--- config.mk ---
export PLATFORM = asap7
export DESIGN_NAME = prog_loader_flat
export DESIGN_NICKNAME = d
export VERILOG_FILES = /design/src/rtl/prog_loader_pkg.sv /design/src/rtl/prog_loader_if.sv /design/src/rtl/prog_loader.sv /design/src/flat_wrapper.sv
export SDC_FILE = /design/constraint.sdc
export NUM_CORES = 1
export LEC_CHECK = 0
export ABC_AREA = 1
export ABC_CLOCK_PERIOD_IN_PS = 373
export BUFFER_PORTS_ARGS = -buffer_cell BUFx2_ASAP7_75t_R
export CAP_MARGIN = 10
export CELL_PAD_IN_SITES_DETAIL_PLACEMENT = 0
export CELL_PAD_IN_SITES_GLOBAL_PLACEMENT = 1
export CORE_AREA = 0.5 0.5 10 14
export CORNER = BC
export CTS_CLUSTER_SIZE = 30
export DETAILED_ROUTE_END_ITERATION = 16
export DIE_AREA = 0 0 10.5 14.5
export GPL_ROUTABILITY_DRIVEN = 1
export PLACE_DENSITY_LB_ADDON = 0.1
export SYNTH_ARGS = -nofsm -noshare
export SYNTH_HDL_FRONTEND = slang
export SYNTH_SLANG_ARGS = --single-unit
--- constraint.sdc ---
# times in ps, capacitances in fF
create_clock -name clk -period 373 [get_ports clk]
set_clock_uncertainty 5 [all_clocks]
set_input_delay 55.95 -clock clk [delete_from_list [all_inputs] [get_ports clk]]
set_output_delay 55.95 -clock clk [all_outputs]
set_load 2 [all_outputs]
--- src/rtl/prog_loader_pkg.sv ---
// prog_loader_pkg
// Shared definitions for the instruction-memory loader:
//   - default frame sync byte and memory geometry
//   - FSM state encoding (3-bit)
//   - helper that validates a received frame length
// Optional feature macro: PROG_LOADER_CHECKSUM_EN (adds the CHK state).

package prog_loader_pkg;

    localparam int          ADDR_W_DEFAULT    = 10;
    localparam int          DATA_W_DEFAULT    = 16;
    localparam logic [7:0]  SYNC_BYTE_DEFAULT = 8'hA5;

    typedef logic [7:0] byte_t;

    typedef enum logic [2:0] {
        ST_IDLE    = 3'd0,
        ST_LEN_HI  = 3'd1,
        ST_LEN_LO  = 3'd2,
        ST_DATA_HI = 3'd3,
        ST_DATA_LO = 3'd4,
`ifdef PROG_LOADER_CHECKSUM_EN
        ST_CHK     = 3'd5,
`endif
        ST_DONE    = 3'd6,
        ST_ERR     = 3'd7
    } state_e;

    // A frame must carry at least one word and no more words than the
    // instruction memory holds, so the address can never wrap.
    function automatic logic len_ok(input logic [15:0] len, input int addr_w);
        return (len != 16'd0) && ({16'd0, len} <= (32'd1 << addr_w));
    endfunction

endpackage

--- src/rtl/prog_loader_if.sv ---
// prog_loader_if
// Host byte-stream link feeding the loader.
//   in_valid : host byte valid          (master -> slave)
//   in_data  : host byte                (master -> slave)
//   in_ready : loader accepts the byte  (slave -> master)
// A byte transfers on a rising clock edge with in_valid && in_ready.

interface prog_loader_if;
    import prog_loader_pkg::*;

    logic  in_valid;
    byte_t in_data;
    logic  in_ready;

    modport master (output in_valid, output in_data, input  in_ready);
    modport slave  (input  in_valid, input  in_data, output in_ready);

endinterface

--- src/rtl/prog_loader.sv ---
// prog_loader
// Writer side of the CPU instruction memory. Receives a framed byte stream
// (SYNC, LEN_HI, LEN_LO, 2*LEN data bytes[, CHK]) while holding the CPU in
// reset, packs byte pairs big-endian into 16-bit words, writes them to
// consecutive addresses and releases the CPU once the frame is complete.
// Ports:
//   clk, rst    : clock, synchronous active-high reset
//   host        : byte stream (prog_loader_if.slave)
//   mem_we      : one-cycle write strobe per word
//   mem_addr    : word address
//   mem_wdata   : instruction word, first byte in [15:8]
//   cpu_rst     : CPU reset, low only while the program is loaded
//   done, error : load complete / frame rejected
//   word_count  : words written in the current or last frame
// Optional feature macro: PROG_LOADER_CHECKSUM_EN -- when defined a trailing
// XOR checksum byte over the data bytes is expected and checked.

module prog_loader
    import prog_loader_pkg::*;
#(
    parameter int         ADDR_W    = ADDR_W_DEFAULT,
    parameter int         DATA_W    = DATA_W_DEFAULT,
    parameter logic [7:0] SYNC_BYTE = SYNC_BYTE_DEFAULT
) (
    input  logic              clk,
    input  logic              rst,
    prog_loader_if.slave      host,
    output logic              mem_we,
    output logic [ADDR_W-1:0] mem_addr,
    output logic [DATA_W-1:0] mem_wdata,
    output logic              cpu_rst,
    output logic              done,
    output logic              error,
    output logic [ADDR_W:0]   word_count
);

    state_e      state_q, next_state;
    logic [15:0] len_q;
    byte_t       hi_q;
`ifdef PROG_LOADER_CHECKSUM_EN
    byte_t       chk_q;
`endif
    logic        accept;
    logic        last_word;
    logic        flush;

    assign host.in_ready = ~rst;

    assign cpu_rst = (state_q != ST_DONE);
    assign done    = (state_q == ST_DONE);
    assign error   = (state_q == ST_ERR);

    // Next-state logic. Without the checksum, the last word's low byte keeps
    // the FSM in DATA_LO for one extra cycle (flush) so DONE follows the
    // final mem_we rather than coinciding with it; bytes offered during that
    // cycle are ignored.
    always_comb begin
        next_state = state_q;
        accept     = host.in_valid && host.in_ready;
        last_word  = ((word_count + 1'b1) == len_q[ADDR_W:0]);
        flush      = 1'b0;
`ifndef PROG_LOADER_CHECKSUM_EN
        flush      = (state_q == ST_DATA_LO) && mem_we;
`endif
        case (state_q)
            ST_IDLE:
                if (accept && host.in_data == SYNC_BYTE) next_state = ST_LEN_HI;
            ST_LEN_HI:
                if (accept) next_state = ST_LEN_LO;
            ST_LEN_LO:
                if (accept)
                    next_state = len_ok({len_q[15:8], host.in_data}, ADDR_W)
                                 ? ST_DATA_HI : ST_ERR;
            ST_DATA_HI:
                if (accept) next_state = ST_DATA_LO;
            ST_DATA_LO: begin
`ifdef PROG_LOADER_CHECKSUM_EN
                if (accept) next_state = last_word ? ST_CHK : ST_DATA_HI;
`else
                if (flush)       next_state = ST_DONE;
                else if (accept) next_state = last_word ? ST_DATA_LO : ST_DATA_HI;
`endif
            end
`ifdef PROG_LOADER_CHECKSUM_EN
            ST_CHK:
                if (accept) next_state = (host.in_data == chk_q) ? ST_DONE : ST_ERR;
`endif
            ST_DONE, ST_ERR:
                if (accept && host.in_data == SYNC_BYTE) next_state = ST_LEN_HI;
            default:
                next_state = ST_IDLE;
        endcase
    end

    // State register plus the byte-packing datapath. mem_we is a registered
    // pulse raised by the low byte of each word; word_count doubles as the
    // write index.
    always_ff @(posedge clk) begin
        if (rst) begin
            state_q    <= ST_IDLE;
            len_q      <= '0;
            hi_q       <= '0;
`ifdef PROG_LOADER_CHECKSUM_EN
            chk_q      <= '0;
`endif
            mem_we     <= 1'b0;
            mem_addr   <= '0;
            mem_wdata  <= '0;
            word_count <= '0;
        end else begin
            state_q <= next_state;
            mem_we  <= 1'b0;
            case (state_q)
                ST_LEN_HI:
                    if (accept) len_q[15:8] <= host.in_data;
                ST_LEN_LO:
                    if (accept) begin
                        len_q[7:0] <= host.in_data;
                        if (next_state == ST_DATA_HI) begin
                            word_count <= '0;
                            mem_addr   <= '0;
`ifdef PROG_LOADER_CHECKSUM_EN
                            chk_q      <= '0;
`endif
                        end
                    end
                ST_DATA_HI:
                    if (accept) begin
                        hi_q  <= host.in_data;
`ifdef PROG_LOADER_CHECKSUM_EN
                        chk_q <= chk_q ^ host.in_data;
`endif
                    end
                ST_DATA_LO:
                    if (accept && !flush) begin
`ifdef PROG_LOADER_CHECKSUM_EN
                        chk_q      <= chk_q ^ host.in_data;
`endif
                        mem_we     <= 1'b1;
                        mem_wdata  <= DATA_W'({hi_q, host.in_data});
                        mem_addr   <= word_count[ADDR_W-1:0];
                        word_count <= word_count + 1'b1;
                    end
                default: ;
            endcase
        end
    end

endmodule
--- src/flat_wrapper.sv ---
// flat-port wrapper written by rule: the top's interface ports become plain ports
module prog_loader_flat import prog_loader_pkg::*;
#(
    parameter int         ADDR_W    = ADDR_W_DEFAULT,
    parameter int         DATA_W    = DATA_W_DEFAULT,
    parameter logic [7:0] SYNC_BYTE = SYNC_BYTE_DEFAULT
)
  (clk, rst, mem_we, mem_addr, mem_wdata, cpu_rst, done, error, word_count, host_in_valid, host_in_data, host_in_ready);
  prog_loader_if host_i ();
  input  logic clk;
  input  logic rst;
  output logic mem_we;
  output logic [ADDR_W-1:0] mem_addr;
  output logic [DATA_W-1:0] mem_wdata;
  output logic cpu_rst;
  output logic done;
  output logic error;
  output logic [ADDR_W:0] word_count;
  input wire logic [$bits(host_i.in_valid)-1:0] host_in_valid;
  input wire logic [$bits(host_i.in_data)-1:0] host_in_data;
  output wire logic [$bits(host_i.in_ready)-1:0] host_in_ready;
  assign host_i.in_valid = host_in_valid;
  assign host_i.in_data = host_in_data;
  assign host_in_ready = host_i.in_ready;
  prog_loader #(.ADDR_W(ADDR_W), .DATA_W(DATA_W), .SYNC_BYTE(SYNC_BYTE)) u_core (.clk(clk), .rst(rst), .host(host_i), .mem_we(mem_we), .mem_addr(mem_addr), .mem_wdata(mem_wdata), .cpu_rst(cpu_rst), .done(done), .error(error), .word_count(word_count));
endmodule
==> results.tsv, run 1 <==
stage	metric	value	unit
detailed_routing	WL M4	46	µm
cts	CTS buffer count	9	
worst_setup_path	CP Capture Type	register	
worst_setup_path	cell repeated most along the worst path	AOI21x1	
cts	CTS max path bufs	2	
worst_setup_path	Arrival @ worst endpoint	371	ps
yosys	top-count cell post-synth	INVx1	
detailed_routing	TritonRoute pass-1 iters	4	
worst_setup_path	Largest delay share family, worst path	simple AND/OR/NAND/NOR gates	
yosys	Avg Inst Size Synth	0.125	µm²
worst_setup_path	crit path launch type	register	
pwr	P_leak	43.3	nW
placement	Routability Congestion	0.502	
timing	Tcrit/Tclk final	0.916	
worst_setup_path	critical-path cell with the highest stage delay	DFFHQNx1	
detailed_routing	antenna viol nets, final	0	
pwr	power per cell area	8160	nW/µm²
timing	Final Max Tran Viols	0	
cts	Worst-path clk slew	18	ps
yosys	adder-cell area share of the yosys netlist	0	
floorplanning	row cnt	49	
cts	CTS sink cnt	65	
yosys	Syn Nets	473	
placement	post-detail-place hpwl	792	µm
final_layout	share of post-route cells with drive strength above 1	0.331	
final_layout	Finished Core Util	0.518	
yosys	top cell type's share of synthesized area	0.328	
detailed_routing	Residual DRC	0	
global_routing	number of global-route vias before repair	3698	
timing	actual slew at the worst max-slew pin	103	ps
detailed_routing	DR vias	3757	
timing	final setup violation count	0	
global_routing	largest net degree at the start of global routing	34	
placement	Buffers on Ports	52	
worst_setup_path	slowest stage delay, CP	55	ps
yosys	register bit total from synthesis	65	
min_path	Worst Hold Class	input pin to register	
timing	fmax	2930	MHz
final_layout	Layout Nets	519	
worst_setup_path	CP max FO	21	
pwr	total power draw	0.528	mW
final_layout	multi-input logic area	32.0	µm²
worst_setup_path	CP Buf/Inv Count	2	
final_layout	# fillers	686	
floorplanning	Initial Util	0.463	
yosys	area of the mapped netlist	57.8	µm²
floorplanning	Ports	53	
cts	Post-CTS Setup Inserts	0	
yosys	synth warn	1	
detailed_routing	routed length on M3	569	µm
yosys	largest family of logic cells by synthesized area	compound AO/OA/AOI/OAI gates	
timing	slew margin rel.	0.677	
yosys	ys flop type	DFFHQNx1	
floorplanning	Die Footprint	152	µm²
yosys	Area contributors post-synth	DFFHQNx1, AOI21x1, NAND3x1	
worst_setup_path	reg2reg path depth	15	
detailed_routing	starting DRC count in detailed routing	70	
flow_run	Max Cap Viol	0	
cts	H-tree level count	3	
cts	CTS resizes	0	
timing	Final min period	342	ps
cts	CTS tree	built	
global_routing	first-pass GRT wire length	1.75	mm
cts	latest clock arrival within the worst-skew pair	47	ps
yosys	Synth Instances	462	
yosys	Compound-Gate Fraction of Synth Area	0.254	
worst_setup_path	critical path type	register to register	
floorplanning	die height	14.5	µm
detailed_routing	Total Wirelength	1.06	mm
worst_setup_path	Worst path depth	15	
yosys	post-synthesis xor/xnor area fraction	0.0504	
yosys	Netlist cell types	29	
final_layout	ant diodes	0	
worst_setup_path	Cell Chain, Critical Path	NOR2x2 > NAND2x2 > NOR2x2 > NAND2x2 > XOR2x1 > XOR2x1 > NAND2x1 > OAI21x1 > NAND2x1 > AOI21x1 > INVx2 > AOI21x1 > BUFx3 > OAI21x1 > AOI21x1	
min_path	Hold Path Depth	2	
cts	CTS Hold Bufs	0	
worst_setup_path	critical path required time	402	ps
detailed_routing	wire per inst	1.73	µm
global_routing	Tot GR Track Use	0.0901	
final_layout	sequential cell area	19.0	µm²
floorplanning	Core Box Area	125	µm²
yosys	register area share after synthesis	0.328	
timing	RSZ-0062 raised after global routing	false	
detailed_routing	M2 WL	413	µm
detailed_routing	vias per inst	6.15	
cts	CTS Root Buffer Type	BUFx4	
final_layout	Layout area overhead	11.9	%
yosys	leading area contributor after synthesis	DFFHQNx1	
global_routing	total gr overflow	0	
timing	Min Hold Slack	17.4	ps
yosys	FFs w/ async S/R, synth	0	
outcome	status	finished clean	
yosys	top cells by count, synth	INVx1, DFFHQNx1, AOI21x1	
floorplanning	die width	10.5	µm
pwr	maximum vdd drop	2900	µV
timing	Fin. Hold Viols	0	
yosys	Simple-Gate Fraction of Synth Area	0.249	
timing	Setup Total Neg Slack	0	ps
## worst reg2reg max path: stages, from the launching register on
cell and delay, ps:
DFFHQNx1 55, NOR2x2 28, NAND2x2 24, NOR2x2 22, NAND2x2 14, XOR2x1 22, XOR2x1 23, NAND2x1 10
OAI21x1 17, NAND2x1 10, AOI21x1 18, INVx2 8, AOI21x1 8, BUFx3 33, OAI21x1 24, AOI21x1 9
## path summary, 6_finish.rpt
| kind | start | end | slack [ps] |
|---|---|---|---|
| worst max-delay path | u_core.word_count[0]$_SDFFE_PP0P_ | u_core.word_count[9]$_SDFFE_PP0P_ | 31 |
| worst min-delay path | host_in_data[4] | u_core.mem_wdata[4]$_SDFFE_PP0P_ | 17 |
| worst max register to register | u_core.word_count[0]$_SDFFE_PP0P_ | u_core.word_count[9]$_SDFFE_PP0P_ | 31 |
| worst min register to register | u_core.len_q[14]$_SDFFE_PP0P_ | u_core.len_q[14]$_SDFFE_PP0P_ | 32 |
## per-stage QoR
step	instances	worst slack (ps)	instance area (µm²)
6_report	611	31.3	64.7
5_1_grt	611	19.1	64.7
4_1_cts	611	33.4	64.7
3_5_place_dp	595	32.0	62.5
3_3_place_gp	595	37.0	62.5
2_1_floorplan	462	66.2	57.8
## cells in the final DEF, fill, tap and decap left out
master	count
OA21x2	26
AOI211x1	1
OR5x1	1
AND2x2	23
BUFx4	9
BUFx24	1
AND3x1	18
INVx11	1
BUFx12	2
AND4x1	7
NOR2x2	4
BUFx3	8
XOR2x2	16
NOR3x1	2
INVx2	9
NAND2x2	5
NOR2x1	22
INVx5	2
OA211x2	8
NAND2x1	22
BUFx2	52
DFFHQNx1	65
AOI21x1	39
BUFx6f	1
AO221x2	1
INVx1	77
OAI21x1	37
XOR2x1	2
INVx3	2
NAND3x1	28
AO21x1	22
## where the power goes
part	leakage, nW	internal [mW]	switching (mW)
clock network	1.86	0.136	0.108
registers	10.7	0.262	0.000416
logic	30.8	0.00672	0.0148
## registers in the layout (all words and copies together) (netlist names)
| name | flops |
|---|---|
| u_core.word_count | 11 |
| u_core.mem_addr | 10 |
| u_core.state_q | 3 |
| u_core.len_q | 16 |
| u_core.mem_wdata | 16 |
| u_core.hi_q | 8 |
| u_core.mem_we | 1 |
## logic make-up after synthesis
| logic type | Yosys count |
|---|---|
| xor gates and xnor gates | 18 |
| DFF | 65 |
| and+or+nand+nor | 132 |
| AOI/OAI and AO/OA | 134 |
| buffers and inverters | 113 |
## area by class of cell
class / instances / area share
multi-input cells: 284 / 0.495
flip-flops and latches: 65 / 0.293
repair buffers: 61 / 0.0716
inverters: 87 / 0.0631
well taps: 98 / 0.0442
clock buffers: 12 / 0.0282
clock inverters: 4 / 0.00541
## per-layer routing
layer	part of all wire	vias to the layer above	track usage
M7	0	-	0
M2	0.39	2022	0.186
M3	0.54	122	0.199
M5	0.029	0	0.0268
M4	0.043	38	0.0211
M1	-	1575	-
M6	0	0	0
No activity file was read; power rests on OpenSTA's default activity.
==> run 2: changes to the inputs <==
--- a/config.mk
+++ b/config.mk
@@ -6,5 +6,4 @@
 export NUM_CORES = 1
 export LEC_CHECK = 0
-export ABC_AREA = 1
 export ABC_CLOCK_PERIOD_IN_PS = 373
 export BUFFER_PORTS_ARGS = -buffer_cell BUFx2_ASAP7_75t_R
@@ -12,9 +11,9 @@
 export CELL_PAD_IN_SITES_DETAIL_PLACEMENT = 0
 export CELL_PAD_IN_SITES_GLOBAL_PLACEMENT = 1
-export CORE_AREA = 0.5 0.5 10 14
+export CORE_AREA = 0.5 0.5 9.4 13.1
 export CORNER = BC
 export CTS_CLUSTER_SIZE = 30
 export DETAILED_ROUTE_END_ITERATION = 16
-export DIE_AREA = 0 0 10.5 14.5
+export DIE_AREA = 0 0 9.9 13.6
 export GPL_ROUTABILITY_DRIVEN = 1
 export PLACE_DENSITY_LB_ADDON = 0.1
==> constraint.sdc (replaced) <==
# times in ps, capacitances in fF
create_clock -name clk -period 373 [get_ports clk]
set_clock_uncertainty 5 [all_clocks]
set_input_delay 37.3 -clock clk [delete_from_list [all_inputs] [get_ports clk]]
set_output_delay 37.3 -clock clk [all_outputs]
set_load 2 [all_outputs]
==> run 2 against run 1 <==
- sequential power about the same
- non-clock buffer count shrank 4
- critical path depth shrank 8
- critical path type unchanged
- highest routed layer unchanged
==> results.tsv, run 2 <==
stage	metric	value	unit
outcome	status	finished clean	
worst_setup_path	critical-path cell with the highest stage delay	OR4x1	
final_layout	share of post-route cells with drive strength above 1	0.337	
cts	CTS sink cnt	65	
yosys	Syn Nets	395	
pwr	P_leak	37.0	nW
floorplanning	Initial Util	0.438	
final_layout	largest registers	u_core.len_q (16), u_core.mem_wdata (16), u_core.word_count (11)	
final_layout	commonest non-fill, non-tap cells in the layout	DFFHQNx1, BUFx2, INVx1	
yosys	Synth Instances	384	
detailed_routing	routed length on M3	491	µm
placement	post-detail-place hpwl	659	µm
pwr	maximum vdd drop	2800	µV
timing	Tcrit/Tclk final	0.771	
floorplanning	die width	9.90	µm
global_routing	number of global-route vias before repair	3163	
cts	Post-CTS Setup Inserts	0	
floorplanning	Core Box Area	110	µm²
detailed_routing	DR vias	3338	
worst_setup_path	Arrival @ worst endpoint	329	ps
yosys	top cells by count, synth	DFFHQNx1, INVx1, NAND2x1	
cts	CTS Root Buffer Type	BUFx4	
yosys	register bit total from synthesis	65	
placement	Routability Congestion	0.544	
final_layout	Layout area overhead	14.6	%
yosys	area of the mapped netlist	48.1	µm²
cts	H-tree level count	3	
worst_setup_path	Cell Chain, Critical Path	OR4x1 > OR4x2 > NOR2x1 > XNOR2x2 > OR4x1 > OA211x2 > OA21x2	
yosys	top cell type's share of synthesized area	0.394	
worst_setup_path	CP Capture Type	register	
global_routing	first-pass GRT wire length	1.51	mm
detailed_routing	Residual DRC	0	
global_routing	total gr overflow	0	
cts	CTS max path bufs	2	
yosys	Simple-Gate Fraction of Synth Area	0.231	
final_layout	most common cell after layout, fill and taps aside	DFFHQNx1	
flow_run	Max Cap Viol	0	
yosys	synth warn	1	
timing	actual slew at the worst max-slew pin	112	ps
global_routing	largest net degree at the start of global routing	38	
detailed_routing	TritonRoute pass-1 iters	3	
yosys	largest family of logic cells by synthesized area	compound AO/OA/AOI/OAI gates	
cts	CTS buffer count	9	
detailed_routing	WL M4	44	µm
timing	Final Max Tran Viols	0	
yosys	Avg Inst Size Synth	0.125	µm²
yosys	Area contributors post-synth	DFFHQNx1, NAND2x1, OA211x2	
yosys	adder-cell area share of the yosys netlist	0	
timing	Setup Total Neg Slack	0	ps
worst_setup_path	critical path type	register to register	
detailed_routing	wire per inst	1.83	µm
final_layout	ant diodes	0	
floorplanning	Ports	53	
floorplanning	row cnt	46	
placement	Buffers on Ports	52	
timing	fmax	3480	MHz
floorplanning	Die Footprint	135	µm²
placement	cell total after placement	503	
detailed_routing	Total Wirelength	949	µm
worst_setup_path	slowest stage delay, CP	63	ps
worst_setup_path	Largest delay share family, worst path	simple AND/OR/NAND/NOR gates	
detailed_routing	M2 WL	377	µm
global_routing	Tot GR Track Use	0.0904	
yosys	Compound-Gate Fraction of Synth Area	0.234	
final_layout	fin area	55.2	µm²
cts	CTS resizes	0	
cts	Worst-path clk slew	17	ps
detailed_routing	vias per inst	6.43	
detailed_routing	antenna viol nets, final	0	
worst_setup_path	critical path required time	415	ps
timing	final setup violation count	0	
cts	CTS Hold Bufs	0	
yosys	register area share after synthesis	0.394	
yosys	post-synthesis xor/xnor area fraction	0.0436	
timing	slew margin rel.	0.651	
worst_setup_path	CP Buf/Inv Count	0	
timing	RSZ-0062 raised after global routing	false	
yosys	Netlist cell types	34	
cts	CTS tree	built	
floorplanning	die height	13.6	µm
placement	Placed Area	52.7	µm²
cts	latest clock arrival within the worst-skew pair	47	ps
final_layout	Layout Nets	433	
timing	Final min period	288	ps
worst_setup_path	crit path launch type	register	
yosys	top-count cell post-synth	DFFHQNx1	
detailed_routing	starting DRC count in detailed routing	36	
timing	Fin. Hold Viols	0	
pwr	power per cell area	9930	nW/µm²
yosys	leading area contributor after synthesis	DFFHQNx1	
final_layout	Post-Layout Cell Count	519	
worst_setup_path	cell repeated most along the worst path	OR4x1	
min_path	Worst Hold Class	input pin to register	
worst_setup_path	CP max FO	12	
yosys	FFs w/ async S/R, synth	0	
yosys	ys flop type	DFFHQNx1	
[run 2: layout make-up]
| cell class | instances | area (µm²) |
|---|---|---|
| multi-input cells | 237 | 24.5 |
| fillers | 601 | 54.8 |
| clock inverters | 1 | 0.0729 |
| well taps | 92 | 2.68 |
| clock buffers | 15 | 2.38 |
| inverters | 52 | 2.29 |
| flip-flops and latches | 65 | 19.0 |
| repair buffers | 57 | 4.29 |
[run 2: through the flow]
stage          setup slack, ps  power, mW  hold WS, ps   util
2_1_floorplan              133      0.281         32.2      -
3_3_place_gp              86.2      0.287         33.5  0.479
3_5_place_dp              83.7      0.287         34.2  0.479
4_1_cts                   85.9      0.551         3.45  0.501
5_1_grt                   77.0      0.557         3.38  0.501
6_report                  85.3      0.548         4.60  0.501
[run 2: worst paths after layout]
kind | from | to | slack [ps] | depth (start not counted)
worst max-delay path | u_core.word_count[1]$_SDFFE_PP0P_ | u_core.state_q[1]$_SDFF_PP0_ | 85 | 7
worst min-delay path | host_in_data[4] | u_core.mem_wdata[4]$_SDFFE_PP0P_ | 5 | 2
worst max register to register | u_core.word_count[1]$_SDFFE_PP0P_ | u_core.state_q[1]$_SDFF_PP0_ | 85 | 7
worst min register to register | u_core.word_count[10]$_SDFFE_PP0P_ | u_core.word_count[10]$_SDFFE_PP0P_ | 34 | 1
[run 2: power by group]
part / internal, mW / total (mW) / switching [mW]
logic: 0.00475 / 0.0156 / 0.0108
clock network: 0.167 / 0.271 / 0.103
registers: 0.262 / 0.262 / 0.0000710
[run 2: kinds of logic after synthesis]
| group | Yosys count |
|---|---|
| AOI/OAI and AO/OA | 105 |
| xor gates and xnor gates | 13 |
| and+or+nand+nor | 119 |
| DFF | 65 |
| buffers and inverters | 82 |
[run 2: per-layer routing]
metal	track usage	up-vias	share of wire
M7	0	-	0
M6	0	0	0
M5	0.0338	0	0.037
M4	0.0227	43	0.046
M3	0.185	120	0.52
M2	0.198	1811	0.40
M1	-	1364	-
==> run 3: changes to the inputs <==
Settings changed: ABC_AREA set to 1, ABC_CLOCK_PERIOD_IN_PS 373 to 276, CORE_AREA 0.5 0.5 9.4 13.1 to 0.5 0.5 10 14, DIE_AREA 0 0 9.9 13.6 to 0 0 10.5 14.5.
Clock period 373 ps to 276 ps, I/O delays scaled along.
==> run 3 against run 2 <==
- the flow now finishes with violations (negative setup slack)
- sequential share of layout area decreased by 7.6 points
- clock-buffer cell count decreased by 4
- first-iteration DRC count increased by 56%
- via count increased by 20%
- cell count increased by 30%
- core utilization increased by 6.5 points
- worst hold slack got worse by 1.9 ps
- critical endpoint is now u_core.mem_addr[0]$_SDFFE_PP0P_
==> results.tsv, run 3 (synthesis results as in run 1) <==
stage	metric	value	unit
cts	Worst-path clk slew	18	ps
pwr	power share of the clock group	0.427	
detailed_routing	starting DRC count in detailed routing	56	
timing	actual slew at the worst max-slew pin	98.8	ps
detailed_routing	vias per inst	5.94	
detailed_routing	antenna viol nets, final	0	
worst_setup_path	cell repeated most along the worst path	OAI21x1	
worst_setup_path	critical-path cell with the highest stage delay	DFFHQNx2	
timing	Min Hold Slack	2.65	ps
cts	CTS tree	built	
pwr	switching pwr	0.170	mW
placement	post-detail-place hpwl	859	µm
worst_setup_path	slowest stage delay, CP	47	ps
floorplanning	Ports	53	
worst_setup_path	R2R Setup Slk	-29	ps
final_layout	largest registers	u_core.len_q (16), u_core.mem_wdata (16), u_core.word_count (11)	
placement	dpl ws	-27.4	ps
cts	CTS buffer count	9	
min_path	Hold Path End	u_core.mem_wdata[1]$_SDFFE_PP0P_	
flow_run	Max Cap Viol	0	
worst_setup_path	Arrival @ worst endpoint	334	ps
detailed_routing	wire per inst	1.65	µm
pwr	total power draw	0.679	mW
floorplanning	Initial Util	0.463	
worst_setup_path	reg2reg path depth	16	
worst_setup_path	r2r startpoint	u_core.word_count[0]$_SDFFE_PP0P_	
worst_setup_path	CP max FO	6	
pwr	Sw Share	0.250	
timing	final setup violation count	21	
final_layout	Layout area overhead	22.6	%
worst_setup_path	capturing point of the worst reg2reg path	u_core.mem_addr[0]$_SDFFE_PP0P_	
final_layout	fin area	70.9	µm²
min_path	Worst Hold Class	input pin to register	
outcome	status	finished with violations	
final_layout	ant diodes	0	
global_routing	total gr overflow	0	
detailed_routing	Total Wirelength	1.11	mm
cts	CTS Root Buffer Type	BUFx4	
worst_setup_path	crit path launch type	register	
pwr	internal power	0.509	mW
floorplanning	Die Footprint	152	µm²
pwr	Comb pwr share	0.050	
placement	Placed Area	67.1	µm²
final_layout	commonest non-fill, non-tap cells in the layout	INVx1, DFFHQNx1, BUFx2	
pwr	P_leak	52.4	nW
placement	Buffers on Ports	52	
global_routing	Tot GR Track Use	0.0958	
pwr	register share of total power	0.522	
timing	Final min period	305	ps
detailed_routing	Residual DRC	0	
timing	RSZ-0062 raised after global routing	true	
worst_setup_path	critical path type	register to register	
min_path	Hold Path Depth	3	
final_layout	Layout Nets	581	
floorplanning	Core Box Area	125	µm²
timing	fmax	3280	MHz
global_routing	number of global-route vias before repair	4035	
floorplanning	die height	14.5	µm
global_routing	largest net degree at the start of global routing	34	
floorplanning	die width	10.5	µm
floorplanning	row cnt	49	
timing	slew margin rel.	0.691	
cts	CTS sink cnt	65	
worst_setup_path	CP Buf/Inv Count	4	
cts	H-tree level count	3	
worst_setup_path	Cell Chain, Critical Path	NOR2x2 > BUFx3 > XOR2x2 > XOR2x2 > NOR2x1 > NAND3x1 > INVx1 > NAND2x1 > OAI21x1 > AOI21x1 > OAI21x1 > OAI21x1 > BUFx6f > BUFx3 > NAND3x1 > AOI21x1	
timing	Setup Total Neg Slack	-541	ps
global_routing	first-pass GRT wire length	1.86	mm
detailed_routing	TritonRoute pass-1 iters	3	
pwr	power per cell area	9580	nW/µm²
timing	Final Max Tran Viols	0	
worst_setup_path	Largest delay share family, worst path	compound AO/OA/AOI/OAI gates	
min_path	min-delay src	host_in_data[1]	
timing	Final WS setup	-28.7	ps
outcome	failing checks	negative setup slack	
placement	Routability Congestion	0.504	
final_layout	most common cell after layout, fill and taps aside	INVx1	
timing	Fin. Hold Viols	0	
worst_setup_path	CP Capture Type	register	
worst_setup_path	critical path required time	306	ps
final_layout	# fillers	710	
cts	CTS max path bufs	2	
final_layout	share of post-route cells with drive strength above 1	0.414	
pwr	maximum vdd drop	5480	µV
timing	Tcrit/Tclk final	1.10	
detailed_routing	DR vias	3998	
cts	latest clock arrival within the worst-skew pair	47	ps
==> run 3: what timing repair did <==
item                       4_1_cts  5_1_grt
setup buffers                    3        3
resized for setup                8        2
hold buffers                     9        0
pin swaps                        1        3
hold endpoints to repair        12        0
setup endpoints to repair       21       21
gates cloned                     2        0
==> run 3: how the worst max path moves through the flow <==
| stage | end | cells after the start | start | slack [ps] |
|---|---|---|---|---|
| global placement | u_core.word_count[8]$_SDFFE_PP0P_ | 16 | u_core.word_count[1]$_SDFFE_PP0P_ | -26 |
| detailed placement | u_core.word_count[8]$_SDFFE_PP0P_ | 15 | u_core.word_count[1]$_SDFFE_PP0P_ | -27 |
| floorplan | u_core.word_count[6]$_SDFFE_PP0P_ | 15 | u_core.word_count[0]$_SDFFE_PP0P_ | -19 |
| finish | u_core.mem_addr[0]$_SDFFE_PP0P_ | 16 | u_core.word_count[0]$_SDFFE_PP0P_ | -29 |
| CTS | u_core.word_count[4]$_SDFFE_PP0P_ | 16 | u_core.word_count[1]$_SDFFE_PP0P_ | -29 |
| global route | u_core.word_count[5]$_SDFFE_PP0P_ | 16 | u_core.word_count[1]$_SDFFE_PP0P_ | -39 |
==> run 3: per-layer routing <==
metal | vias to the layer above | wire length, µm | global-route usage
M7 | - | 0 | 0
M5 | 0 | 28 | 0.0308
M6 | 0 | 0 | 0
M4 | 34 | 45 | 0.0168
M3 | 108 | 615 | 0.216
M1 | 1699 | - | -
M2 | 2157 | 418 | 0.196
==> run 3: area by class of cell <==
class                           instances  area [µm²]  area share
Inverter                               87        4.08      0.0576
Clock buffer                           11        1.43      0.0202
Sequential cell                        65        19.0       0.268
Clock inverter                          5       0.437     0.00617
Timing Repair Buffer                  123        10.7       0.151
Tap cell                               98        2.86      0.0403
Multi-Input combinational cell        284        32.4       0.457
==> run 3: power by group through the flow <==
| stage | Clock, mW | Sequential, mW | Combinational (mW) |
|---|---|---|---|
| 2_1_floorplan | 0 | 0.368 | 0.0236 |
| 3_3_place_gp | 0 | 0.368 | 0.0315 |
| 3_5_place_dp | 0 | 0.368 | 0.0314 |
| 4_1_cts | 0.294 | 0.355 | 0.0345 |
| 5_1_grt | 0.303 | 0.354 | 0.0360 |
| 6_report | 0.290 | 0.354 | 0.0342 |
==> run 3: worst min-delay path, stage by stage <==
cell    delay, ps
BUFx2          10
BUFx2          14
AO21x1         15
==> run 3: stage by stage <==
step / util / std cells
final: 0.567 / 673
after global routing: 0.567 / 673
after CTS: 0.563 / 670
after detailed placement: 0.536 / 640
after global placement: 0.536 / 640
after floorplan: - / 462
